==> config.mk <==
export PLATFORM = asap7
export DESIGN_NAME = lsu
export DESIGN_NICKNAME = d
export VERILOG_FILES = /design/src/rtl/lsu_pkg.sv /design/src/rtl/lsu_extract.sv /design/src/rtl/lsu.sv
export SDC_FILE = /design/constraint.sdc
export NUM_CORES = 1
export LEC_CHECK = 0
export ABC_CLOCK_PERIOD_IN_PS = 395
export BUFFER_PORTS_ARGS = -buffer_cell BUFx2_ASAP7_75t_R
export CAP_MARGIN = 5
export CORE_ASPECT_RATIO = 1.2
export CORE_MARGIN = 1.5
export CORE_UTILIZATION = 50
export CORNER = TC
export DETAILED_ROUTE_END_ITERATION = 8
export GPL_TIMING_DRIVEN = 0
export PLACE_DENSITY_LB_ADDON = 0.1
export SYNTH_ARGS = -nofsm -noshare
export SYNTH_HDL_FRONTEND = slang
export SYNTH_HIERARCHICAL = 1
export SYNTH_MINIMUM_KEEP_SIZE = 0
export SYNTH_SLANG_ARGS = --single-unit
==> constraint.sdc <==
# times in ps, capacitances in fF
create_clock -name clk -period 395 [get_ports clk]
set_input_delay 19.75 -clock clk [delete_from_list [all_inputs] [get_ports clk]]
set_output_delay 19.75 -clock clk [all_outputs]
set_load 10 [all_outputs]
==> src/rtl/lsu_pkg.sv <==
// Shared types, funct3 encodings and small helpers for the load/store unit.
package lsu_pkg;

  typedef enum logic [1:0] {
    S_IDLE,
    S_REQ,
    S_WAIT,
    S_DONE
  } lsu_state_e;

  localparam logic [2:0] F3_B  = 3'b000;
  localparam logic [2:0] F3_H  = 3'b001;
  localparam logic [2:0] F3_W  = 3'b010;
  localparam logic [2:0] F3_BU = 3'b100;
  localparam logic [2:0] F3_HU = 3'b101;

  // Bytes never fault; halfwords need an even offset; words need offset 0.
  // Any funct3 outside the RV32I load set is treated as a fault.
  function automatic logic misaligned(input logic [2:0] f3, input logic [1:0] off);
    logic bad;
    case (f3)
      F3_B, F3_BU: bad = 1'b0;
      F3_H, F3_HU: bad = off[0];
      F3_W:        bad = (off != 2'b00);
      default:     bad = 1'b1;
    endcase
    return bad;
  endfunction

  // Byte enables follow the access size shifted into the addressed lane.
  function automatic logic [3:0] byte_en(input logic [2:0] f3, input logic [1:0] off);
    logic [3:0] be;
    case (f3[1:0])
      2'b00:   be = 4'b0001 << off;
      2'b01:   be = 4'b0011 << off;
      default: be = 4'b1111;
    endcase
    return be;
  endfunction

  // Store data is replicated across lanes so the byte enables alone pick the target.
  function automatic logic [31:0] store_data(input logic [2:0] f3, input logic [31:0] wdata);
    logic [31:0] data;
    case (f3[1:0])
      2'b00:   data = {4{wdata[7:0]}};
      2'b01:   data = {2{wdata[15:0]}};
      default: data = wdata;
    endcase
    return data;
  endfunction

endpackage

==> src/rtl/lsu_extract.sv <==
// Picks the addressed lane out of a read word and sign/zero-extends it to 32 bits.
module lsu_extract
  import lsu_pkg::*;
(
  input  logic [31:0] rdata_i,
  input  logic [2:0]  f3_i,
  input  logic [1:0]  off_i,
  output logic [31:0] ext_o
);

  logic [31:0] lane;

  // Shift the addressed byte/halfword down to bit 0, then extend by funct3.
  always_comb begin
    lane  = rdata_i >> {off_i, 3'b000};
    ext_o = '0;
    case (f3_i)
      F3_B:    ext_o = {{24{lane[7]}}, lane[7:0]};
      F3_BU:   ext_o = {24'b0, lane[7:0]};
      F3_H:    ext_o = {{16{lane[15]}}, lane[15:0]};
      F3_HU:   ext_o = {16'b0, lane[15:0]};
      F3_W:    ext_o = rdata_i;
      default: ext_o = '0;
    endcase
  end

endmodule

==> src/rtl/lsu.sv <==
// Load/store unit: one handshaked data-memory access per request, with load
// extraction into md and store lane steering; busy stalls the core meanwhile.
module lsu
  import lsu_pkg::*;
#(
  parameter int AW = 32,
  parameter int DW = 32
) (
  input  logic          clk,
  input  logic          rst_n,
  input  logic          req_valid,
  output logic          req_ready,
  input  logic          req_we,
  input  logic [2:0]    req_f3,
  input  logic [AW-1:0] req_addr,
  input  logic [DW-1:0] req_wdata,
  output logic          mem_req,
  output logic          mem_we,
  output logic [AW-1:0] mem_addr,
  output logic [3:0]    mem_be,
  output logic [DW-1:0] mem_wdata,
  input  logic          mem_gnt,
  input  logic          mem_rvalid,
  input  logic [DW-1:0] mem_rdata,
  output logic [DW-1:0] md,
  output logic          done,
  output logic          err,
  output logic          busy
);

  lsu_state_e    state_q, state_d;
  logic [2:0]    f3_q, f3_d;
  logic [1:0]    off_q, off_d;
  logic          err_q, err_d;
  logic [DW-1:0] md_q, md_d;
  logic          mem_req_q, mem_req_d;
  logic          mem_we_q, mem_we_d;
  logic [AW-1:0] mem_addr_q, mem_addr_d;
  logic [3:0]    mem_be_q, mem_be_d;
  logic [DW-1:0] mem_wdata_q, mem_wdata_d;
  logic [DW-1:0] ext;
  logic          bad_req;

  lsu_extract u_extract (
    .rdata_i (mem_rdata),
    .f3_i    (f3_q),
    .off_i   (off_q),
    .ext_o   (ext)
  );

  // Stores only define SB/SH/SW, so the unsigned encodings are rejected for them too.
  assign bad_req = misaligned(req_f3, req_addr[1:0]) | (req_we & req_f3[2]);

  // State register plus every latched transaction field; reset aborts any access in flight.
  always_ff @(posedge clk or negedge rst_n) begin
    if (!rst_n) begin
      state_q     <= S_IDLE;
      f3_q        <= '0;
      off_q       <= '0;
      err_q       <= 1'b0;
      md_q        <= '0;
      mem_req_q   <= 1'b0;
      mem_we_q    <= 1'b0;
      mem_addr_q  <= '0;
      mem_be_q    <= '0;
      mem_wdata_q <= '0;
    end else begin
      state_q     <= state_d;
      f3_q        <= f3_d;
      off_q       <= off_d;
      err_q       <= err_d;
      md_q        <= md_d;
      mem_req_q   <= mem_req_d;
      mem_we_q    <= mem_we_d;
      mem_addr_q  <= mem_addr_d;
      mem_be_q    <= mem_be_d;
      mem_wdata_q <= mem_wdata_d;
    end
  end

  // Next-state and datapath updates; memory-side values are fixed at accept time so they stay stable in REQ.
  always_comb begin
    state_d     = state_q;
    f3_d        = f3_q;
    off_d       = off_q;
    err_d       = err_q;
    md_d        = md_q;
    mem_req_d   = mem_req_q;
    mem_we_d    = mem_we_q;
    mem_addr_d  = mem_addr_q;
    mem_be_d    = mem_be_q;
    mem_wdata_d = mem_wdata_q;
    case (state_q)
      S_IDLE: begin
        if (req_valid) begin
          f3_d  = req_f3;
          off_d = req_addr[1:0];
          if (bad_req) begin
            err_d   = 1'b1;
            state_d = S_DONE;
            if (!req_we) begin
              md_d = '0;
            end
          end else begin
            mem_req_d   = 1'b1;
            mem_we_d    = req_we;
            mem_addr_d  = {req_addr[AW-1:2], 2'b00};
            mem_be_d    = byte_en(req_f3, req_addr[1:0]);
            mem_wdata_d = store_data(req_f3, req_wdata);
            state_d     = S_REQ;
          end
        end
      end
      S_REQ: begin
        if (mem_gnt) begin
          mem_req_d = 1'b0;
          state_d   = mem_we_q ? S_DONE : S_WAIT;
        end
      end
      S_WAIT: begin
        if (mem_rvalid) begin
          md_d    = ext;
          state_d = S_DONE;
        end
      end
      S_DONE: begin
        err_d   = 1'b0;
        state_d = S_IDLE;
      end
      default: state_d = S_IDLE;
    endcase
  end

  assign req_ready = (state_q == S_IDLE);
  assign busy      = (state_q != S_IDLE) | req_valid;
  assign done      = (state_q == S_DONE);
  assign err       = err_q;
  assign md        = md_q;
  assign mem_req   = mem_req_q;
  assign mem_we    = mem_we_q;
  assign mem_addr  = mem_addr_q;
  assign mem_be    = mem_be_q;
  assign mem_wdata = mem_wdata_q;

endmodule
==> impl_metrics.env, run 1 <==
export IMPL_status="finished, final reports clean"
export IMPL_path_depth=8
export IMPL_grt_max_degree=46
export IMPL_dieArea_um2=281
export IMPL_clk_latency_ps=68
export IMPL_die_width_um=15.5
export IMPL_syn_area_um2=94.4
export IMPL_netlist_instances=721
export IMPL_clkTransAtPathRegs_ps=32
export IMPL_core_um2=186
export IMPL_grt_pass1_wl_um=3880
export IMPL_seq_area_frac_synth_pct=43.4
export IMPL_syn_avg_cell_area_um2=0.131
export IMPL_drive_gt1_share_pct=48.2
export IMPL_areaGrowthSynthToFinish_pct=37.9
export IMPL_cts_htree_levels=3
export IMPL_vias=8198
export IMPL_r2r_cells=8
export IMPL_grt_pass1_vias=7600
export IMPL_ir_drop_mv=4.50
export IMPL_final_cell_mix="BUFx2 (371), INVx1 (133), DFFASRHQNx1 (108), TIEHIx1 (108), NAND2x1 (76)"
export IMPL_multiInputGateArea_um2=42.5
export IMPL_fin_crit_ps=319
export IMPL_p_leak_nw=97.0
export IMPL_holdWs_ps=2.92
export IMPL_clk_path_buf_depth=2
export IMPL_hpwl_um=1930
export IMPL_crit_end="md[22]"
export IMPL_fin_nets=1291
export IMPL_ys_warn_count=33
export IMPL_diodes=0
export IMPL_skew_ps=5.75
export IMPL_vias_per_cell=6.30
export IMPL_crit_fanout=10
export IMPL_power_density_mw_per_mm2=18200
export IMPL_path_buf_inv=3
export IMPL_synthFlopType="DFFASRHQNx1"
export IMPL_reg2reg_from="off_q[1]"
export IMPL_r2r_setup_slack_ps=76
export IMPL_crit_type="reg2reg"
export IMPL_crit_chain="INVx1 -> INVx3 -> AO21x1 -> OA21x2 -> BUFx2 -> OR3x1 -> AND3x1 -> AO221x1"
export IMPL_cts_sinks=108
export IMPL_dp_cells=1149
export IMPL_port_buffer_count=208
export IMPL_clock_root_buffer="BUFx4"
export IMPL_tns_ps=0
export IMPL_hold_viol_final=0
export IMPL_cts_resized_gates=0
export IMPL_critical_path_arrival_ps=382
export IMPL_relSlewSlack_pct=53.3
export IMPL_ys_types=32
export IMPL_final_common_cell="BUFx2"
export IMPL_maxCapViolCount=0
export IMPL_crit_family="buffers and inverters"
export IMPL_async_flop_share_pct=100
export IMPL_cts_tree="built"
export IMPL_route_detailed_drc=0
export IMPL_finalCritPeriodShare_pct=80.9
export IMPL_critPathSlowestCell="DFFASRHQNx1"
export IMPL_die_h_um=18.1
export IMPL_maxSlewViolCount=0
export IMPL_drtIter0Drc=227
export IMPL_worstMarginPinSlew_ps=150
export IMPL_hold_path_class="in2reg"
export IMPL_cp_required_ps=457
export IMPL_synth_seq_cells=108
export IMPL_track_usage_pct=10.7
export IMPL_wl_per_cell_um=1.98
export IMPL_overflow=0
export IMPL_critPathLaunchType="register"
export IMPL_numCtsBuffers=9
export IMPL_seq_area_um2=40.9
export IMPL_cts_setup_buffers=0
export IMPL_start_util_pct=50.7
export IMPL_max_stage_delay_ps=59
export IMPL_rows=55
export IMPL_gp_congestion=0.573
export IMPL_holdPathStages=4
export IMPL_antenna_left=0
export IMPL_timing_rr_end="md[22]"
export IMPL_critPathCaptureType="register"
export IMPL_rsz0062_at_grt="false"
export IMPL_finalSetupViolCount=0
export IMPL_layout_cells_non_filler=1301
export IMPL_nFillCells=1033
export IMPL_routed_wl_um=2580
export IMPL_crit_start="off_q[1]"
export IMPL_io_pin_count=211
export IMPL_first_pass_iters=4
export IMPL_max_freq_mhz=3130
==> tightest hold or removal path: stages <==
cell and delay (ps):
BUFx2 15, AND2x2 18, AO21x1 16, OA21x2 22
==> report_power, final <==
| part | internal, mW | total (mW) | switching (mW) |
|---|---|---|---|
| combinational | 0.572 | 1.57 | 0.999 |
| clock | 0.0684 | 0.182 | 0.114 |
| sequential | 0.537 | 0.621 | 0.0837 |
| total | 1.18 | 2.37 | 1.20 |
==> registers in the layout, summed over array words and instances, names as in the netlist <==
name,count
err,1
f3_q,3
state_q,2
mem_req,1
mem_wdata,32
mem_we,1
mem_addr,30
mem_be,4
md,32
off_q,2
==> kinds of logic after synthesis <==
logic type / after synthesis / synth area share (%)
AND/OR/NAND/NOR: 234 / 22.1
AO/OA/AOI/OAI: 191 / 22.9
buffers and inverters: 186 / 11.6
flip-flops: 108 / 43.4
other: 2 / 0.0927
==> through the flow <==
stage | setup WS, ps | util, % | power, mW | instance area (um^2)
2_1_floorplan | 111 | - | 1.88 | 99.1
3_3_place_gp | 85.9 | 63.2 | 2.16 | 118
3_5_place_dp | 83.6 | 63.6 | 2.17 | 118
4_1_cts | 78.3 | 69.0 | 2.37 | 128
5_1_grt | 64.1 | 70.0 | 2.45 | 130
6_report | 75.6 | 70.0 | 2.37 | 130
==> worst min-delay path by stage <==
stage / start / to / slack [ps]
3_5_place_dp: rst_n / mem_wdata[3] / 40
3_3_place_gp: req_addr[17] / mem_addr[17] / 47
6_report: req_wdata[19] / mem_wdata[19] / 3
4_1_cts: req_addr[8] / mem_addr[8] / 0.08
5_1_grt: req_addr[28] / mem_addr[28] / 0.6
2_1_floorplan: rst_n / err / -1
==> layout make-up <==
class	instances	share of cell area [%]
Tie cell	110	3.70
Sequential cell	108	31.4
Clock buffer	11	0.997
Tap cell	110	2.46
Clock inverter	5	0.549
Timing Repair Buffer	346	19.9
Inverter	135	4.59
Buffer	51	3.79
Multi-Input combinational cell	425	32.6
==> synthesized netlist by cell type, types with 14 or more instances <==
library cell  instances  area [um^2]
AND2x2               67         5.86
AND3x1               31         2.71
AO21x1               38         3.32
AO221x1              25         3.65
AO32x1               18         2.10
BUFx2                28         2.04
BUFx3                14         1.22
DFFASRHQNx1         108         40.9
INVx1               133         5.82
NAND2x1              76         6.65
OA21x2               69         7.04
OR3x1                32         2.80
==> layer usage <==
layer	routed length [um]	vias to the layer above	GRT usage, %
M7	0	-	0
M4	254	134	3.18
M1	-	3173	-
M5	132	0	3.53
M6	0	0	0
M3	1320	547	23.3
M2	875	4344	22.0
==> timing repair <==
action,CTS,global route
hold buffers,111,25
endpoints found under the hold margin,105,25
endpoints found under the setup margin,0,0
Power figures use the tool's default switching activity.
==> run 2, diff against run 1 <==
--- a/config.mk
+++ b/config.mk
@@ -5,12 +5,12 @@
 export SDC_FILE = /design/constraint.sdc
 export NUM_CORES = 1
 export LEC_CHECK = 0
-export ABC_CLOCK_PERIOD_IN_PS = 395
+export ABC_CLOCK_PERIOD_IN_PS = 260
 export BUFFER_PORTS_ARGS = -buffer_cell BUFx2_ASAP7_75t_R
 export CAP_MARGIN = 5
 export CORE_ASPECT_RATIO = 1.2
 export CORE_MARGIN = 1.5
-export CORE_UTILIZATION = 50
+export CORE_UTILIZATION = 49
 export CORNER = TC
 export DETAILED_ROUTE_END_ITERATION = 8
 export GPL_TIMING_DRIVEN = 0
==> constraint.sdc (replaced) <==
# times in ps, capacitances in fF
create_clock -name clk -period 260 [get_ports clk]
set_input_delay 13 -clock clk [delete_from_list [all_inputs] [get_ports clk]]
set_output_delay 13 -clock clk [all_outputs]
set_load 10 [all_outputs]
==> run 2 against run 1 <==
Against the previous run:
- the run now ends with negative setup slack unresolved
- critical path depth unchanged
- highest routed layer unchanged
- fmax up 14%
- wire length up 9.5%
- critical path type unchanged
- via count up 6.4%
- global-route usage up 0.53 points
- cell count up 5.0%
- sequential share of layout area down 2.4 points
- die area up 1.7%
- critical endpoint is now md[21]
==> impl_metrics.env, run 2 (synthesis gave the netlist of run 1 again) <==
export IMPL_fin_crit_ps=280
export IMPL_start_util_pct=50.3
export IMPL_dp_slack_ps=-34.5
export IMPL_finalCritPeriodShare_pct=108
export IMPL_cts_tree="built"
export IMPL_port_buffer_count=208
export IMPL_gp_congestion=0.576
export IMPL_critPathSlowestCell="DFFASRHQNx1"
export IMPL_first_pass_iters=4
export IMPL_maxCapViolCount=0
export IMPL_critPathLaunchType="register"
export IMPL_p_comb_share_pct=67.7
export IMPL_switchingPower_mw=1.89
export IMPL_areaGrowthSynthToFinish_pct=49.4
export IMPL_grt_pass1_wl_um=4100
export IMPL_maxSlewViolCount=0
export IMPL_route_detailed_drc=0
export IMPL_power_density_mw_per_mm2=27000
export IMPL_max_stage_delay_ps=66
export IMPL_dp_cells=1149
export IMPL_final_cell_mix="BUFx2 (393), INVx1 (124), DFFASRHQNx1 (108), TIEHIx1 (108), OA21x2 (69)"
export IMPL_clk_path_buf_depth=2
export IMPL_clkTransAtPathRegs_ps=34
export IMPL_overflow=0
export IMPL_place_area_um2=119
export IMPL_max_freq_mhz=3580
export IMPL_die_h_um=18.2
export IMPL_grt_pass1_vias=7974
export IMPL_final_util_pct=75.2
export IMPL_io_pin_count=211
export IMPL_ir_drop_mv=6.90
export IMPL_final_common_cell="BUFx2"
export IMPL_crit_type="reg2reg"
export IMPL_path_buf_inv=2
export IMPL_diodes=0
export IMPL_power_frac_clock_pct=7.2
export IMPL_m3_length_um=1500
export IMPL_drive_gt1_share_pct=52.9
export IMPL_power_mw=3.80
export IMPL_vias_per_cell=6.38
export IMPL_hold_viol_final=0
export IMPL_drtIter0Drc=184
export IMPL_critical_path_arrival_ps=342
export IMPL_swShare_pct=49.6
export IMPL_core_um2=188
export IMPL_finalSetupViolCount=66
export IMPL_status="finished, violations left"
export IMPL_wl_m2_um=925
export IMPL_layout_cells_non_filler=1366
export IMPL_cts_sinks=108
export IMPL_cts_htree_levels=3
export IMPL_track_usage_pct=11.2
export IMPL_failed_checks="negative setup slack"
export IMPL_critPathCaptureType="register"
export IMPL_vias=8719
export IMPL_numCtsBuffers=9
export IMPL_skew_ps=5.99
export IMPL_hold_path_class="in2reg"
export IMPL_clk_latency_ps=69
export IMPL_dieArea_um2=285
export IMPL_crit_fanout=7
export IMPL_fin_nets=1356
export IMPL_rsz0062_at_grt="true"
export IMPL_wl_m4_um=283
export IMPL_antenna_left=0
export IMPL_grt_max_degree=46
export IMPL_wl_per_cell_um=2.07
export IMPL_power_frac_seq_pct=25.2
export IMPL_setup_slack_ps=-19.7
export IMPL_worstMarginPinSlew_ps=85.6
export IMPL_cp_required_ps=322
export IMPL_crit_family="compound AO/OA/AOI/OAI gates"
export IMPL_rows=55
export IMPL_tns_ps=-628
export IMPL_finalInstanceArea_um2=141
export IMPL_p_leak_nw=120
export IMPL_routed_wl_um=2820
export IMPL_relSlewSlack_pct=73.2
export IMPL_crit_chain="INVx3 -> AND2x4 -> AO21x1 -> AO32x2 -> BUFx12f -> OR3x1 -> AND3x1 -> AO221x1"
export IMPL_holdWs_ps=4.30
export IMPL_hpwl_um=1950
export IMPL_power_internal_mw=1.92
export IMPL_die_width_um=15.7
export IMPL_r2r_setup_slack_ps=-20
export IMPL_clock_root_buffer="BUFx4"
-- run 2: changes by cell type in the layout (fill, tap and decap cells not counted), sizes merged --
cell  delta
BUF     +65
-- run 2: per-layer routing --
metal,track usage [%],share of wire (%),vias to the layer above
M1,-,-,3303
M2,22.9,33,4686
M3,25.0,53,612
M4,3.06,10,118
M5,3.30,4.2,0
M6,0,0,0
M7,0,0,-
-- run 2: area by class of cell --
class	instances	area, um^2
Tap cell	110	3.21
Timing Repair Buffer	413	33.6
Tie cell	110	4.81
Buffer	49	7.07
Sequential cell	108	40.9
Clock buffer	11	1.20
Multi-Input combinational cell	425	43.3
Clock inverter	5	0.729
Inverter	135	6.15
Fill cell	958	46.6
-- run 2: what timing repair did --
| action | 4_1_cts | 5_1_grt |
|---|---|---|
| endpoints found under the setup margin | 101 | 102 |
| hold buffers | 164 | 7 |
| endpoints found under the hold margin | 191 | 8 |
| cloned | 1 | 9 |
| setup buffers | 15 | 8 |
| pin swaps | 5 | 31 |
| resized for setup | 34 | 88 |
-- run 2: worst paths after layout --
check,start,endpoint,cells after the start
worst max-delay path,off_q[1],md[21],8
worst min-delay path,mem_rdata[7],md[7],4
min in group asynchronous,rst_n,mem_wdata[28],5
worst max register to register,off_q[1],md[21],8
max in group asynchronous,rst_n,mem_wdata[31],5
worst min register to register,err,err,1
-- run 2: power by group through the flow --
stage / Combinational [mW] / Clock, mW / Sequential, mW
floorplan: 1.91 / 0 / 0.945
global placement: 2.33 / 0 / 0.956
detailed placement: 2.34 / 0 / 0.960
CTS: 2.47 / 0.273 / 0.945
global route: 2.65 / 0.287 / 0.969
finish: 2.57 / 0.272 / 0.958
-- run 2: worst reg2reg max path, delay by kind of cell (launching register included) --
family | cells | stage delay [ps]
AOI/OAI and AO/OA | 3 | 96
and+or+nand+nor | 3 | 72
DFF | 1 | 66
buffers and inverters | 2 | 42
==> run 3, diff against run 2 <==
==> constraint.sdc (replaced) <==
# times in ps, capacitances in fF
create_clock -name clk -period 260 [get_ports clk]
set_input_delay 13 -clock clk [delete_from_list [all_inputs] [get_ports clk]]
set_output_delay 13 -clock clk [all_outputs]
set_load 0.5 [all_outputs]
==> run 3 against run 2 <==
Against the previous run:
- the flow still finishes with violations (negative setup slack)
- global-route usage decreased by 0.21 points
- wire length decreased by 5.7%
- worst hold slack got worse by 2.6 ps
- largest power group unchanged
==> impl_metrics.env, run 3 (synthesis gave the netlist of run 1 again) <==
export IMPL_hold_path_class="in2reg"
export IMPL_hpwl_um=1910
export IMPL_rows=55
export IMPL_areaGrowthSynthToFinish_pct=44.1
export IMPL_maxSlewViolCount=0
export IMPL_drtIter0Drc=189
export IMPL_track_usage_pct=11.0
export IMPL_cts_sinks=108
export IMPL_timing_rr_end="md[15]"
export IMPL_hold_viol_final=0
export IMPL_crit_fanout=8
export IMPL_status="finished, violations left"
export IMPL_tns_ps=-372
export IMPL_holdPathStages=5
export IMPL_numCtsBuffers=9
export IMPL_route_detailed_drc=0
export IMPL_skew_ps=5.34
export IMPL_die_h_um=18.2
export IMPL_ir_drop_mv=5.49
export IMPL_wl_per_cell_um=1.98
export IMPL_dieArea_um2=285
export IMPL_holdWs_ps=1.74
export IMPL_cts_tree="built"
export IMPL_core_um2=188
export IMPL_power_density_mw_per_mm2=21300
export IMPL_max_freq_mhz=3550
export IMPL_clk_path_buf_depth=2
export IMPL_clock_root_buffer="BUFx4"
export IMPL_clk_latency_ps=67
export IMPL_final_common_cell="BUFx2"
export IMPL_cp_required_ps=322
export IMPL_maxCapViolCount=0
export IMPL_clkTransAtPathRegs_ps=29
export IMPL_die_width_um=15.7
export IMPL_crit_type="reg2reg"
export IMPL_vias_per_cell=6.29
export IMPL_holdPathEnd="mem_wdata[30]"
export IMPL_drive_gt1_share_pct=50.8
export IMPL_power_mw=2.90
export IMPL_grt_pass1_wl_um=4020
export IMPL_crit_start="off_q[1]"
export IMPL_critPathLaunchType="register"
export IMPL_rsz0062_at_grt="true"
export IMPL_critical_path_arrival_ps=344
export IMPL_start_util_pct=50.3
export IMPL_m3_length_um=1360
export IMPL_routed_wl_um=2660
export IMPL_fin_nets=1335
export IMPL_relSlewSlack_pct=76.4
export IMPL_fin_crit_ps=282
export IMPL_setup_slack_ps=-21.8
export IMPL_reg2reg_from="off_q[1]"
export IMPL_dp_cells=1149
export IMPL_first_pass_iters=4
export IMPL_vias=8446
export IMPL_wl_m2_um=906
export IMPL_p_leak_nw=108
export IMPL_io_pin_count=211
export IMPL_worstMarginPinSlew_ps=75.5
export IMPL_min_from="req_wdata[30]"
export IMPL_wl_m4_um=262
export IMPL_grt_max_degree=47
export IMPL_overflow=0
export IMPL_finalSetupViolCount=31
export IMPL_final_cell_mix="BUFx2 (385), INVx1 (125), DFFASRHQNx1 (108), TIEHIx1 (108), NAND2x1 (76)"
export IMPL_failed_checks="negative setup slack"
export IMPL_critPathCaptureType="register"
export IMPL_finalCritPeriodShare_pct=108
export IMPL_grt_pass1_vias=7897
export IMPL_diodes=0
export IMPL_antenna_left=0
export IMPL_layout_cells_non_filler=1343
export IMPL_port_buffer_count=208
export IMPL_cts_htree_levels=3
export IMPL_r2r_setup_slack_ps=-22
export IMPL_gp_congestion=0.579
export IMPL_r2r_cells=7
## run 3: cell types whose count changed in the layout (fill, tap and decap cells not counted), sizes merged
| cell | previous run | this run |
|---|---|---|
| CKINVDC | 1 | 0 |
| BUF | 473 | 452 |
| INV | 139 | 138 |
## run 3: metrics by stage
stage	area [um^2]	utilization [%]	setup WS, ps
floorplan	99.2	-	-9.65
global placement	118	62.7	-30.6
detailed placement	118	63.1	-32.3
CTS	134	71.4	-20.2
global route	136	72.5	-25.9
finish	136	72.5	-21.8
## run 3: area by class of cell
class / instances / area, um^2
fill: 994 / 51.6
sequential: 108 / 40.9
timing repair buffer: 392 / 30.2
inverter: 135 / 6.11
tap: 110 / 3.21
clock buffer: 11 / 1.33
clock inverter: 3 / 0.248
buffer: 49 / 5.89
tie: 110 / 4.81
multi-input combinational: 425 / 43.3
## run 3: worst max-delay path by stage
stage          cells past startpoint  slack (ps)      to
2_1_floorplan                      9         -10  md[16]
3_3_place_gp                       8         -31  md[12]
3_5_place_dp                       8         -32  md[21]
4_1_cts                            9         -20  md[21]
5_1_grt                            8         -26  md[19]
6_report                           7         -22  md[15]
## run 3: routing by layer
metal | track usage, % | share of wire, %
M2 | 22.9 | 34
M4 | 3.22 | 9.8
M3 | 23.8 | 51
M5 | 3.54 | 5.0
M7 | 0 | 0
M6 | 0 | 0
## run 3: power breakdown
part,total (mW),switching [mW],leakage [nW],internal [mW]
clock,0.261,0.161,1.97,0.100
sequential,0.944,0.128,19.2,0.816
combinational,1.69,0.738,86.4,0.954
total,2.90,1.03,108,1.87
## run 3: timing repair
| action | 4_1_cts | 5_1_grt |
|---|---|---|
| setup buffers | 10 | 7 |
| gates resized for setup | 41 | 32 |
| pin swaps | 28 | 22 |
| hold buffers | 158 | 1 |
| cloned | 2 | 4 |
| hold endpoints to repair | 196 | 1 |
| endpoints found under the setup margin | 100 | 100 |
## run 3: critical path, cell delays in order (launching register included)
cell	delay (ps)
DFFASRHQNx1	63
INVx2	21
AND2x2	27
AO21x1	29
OA211x2	46
AO221x1	39
AND3x1	21
AO221x1	31
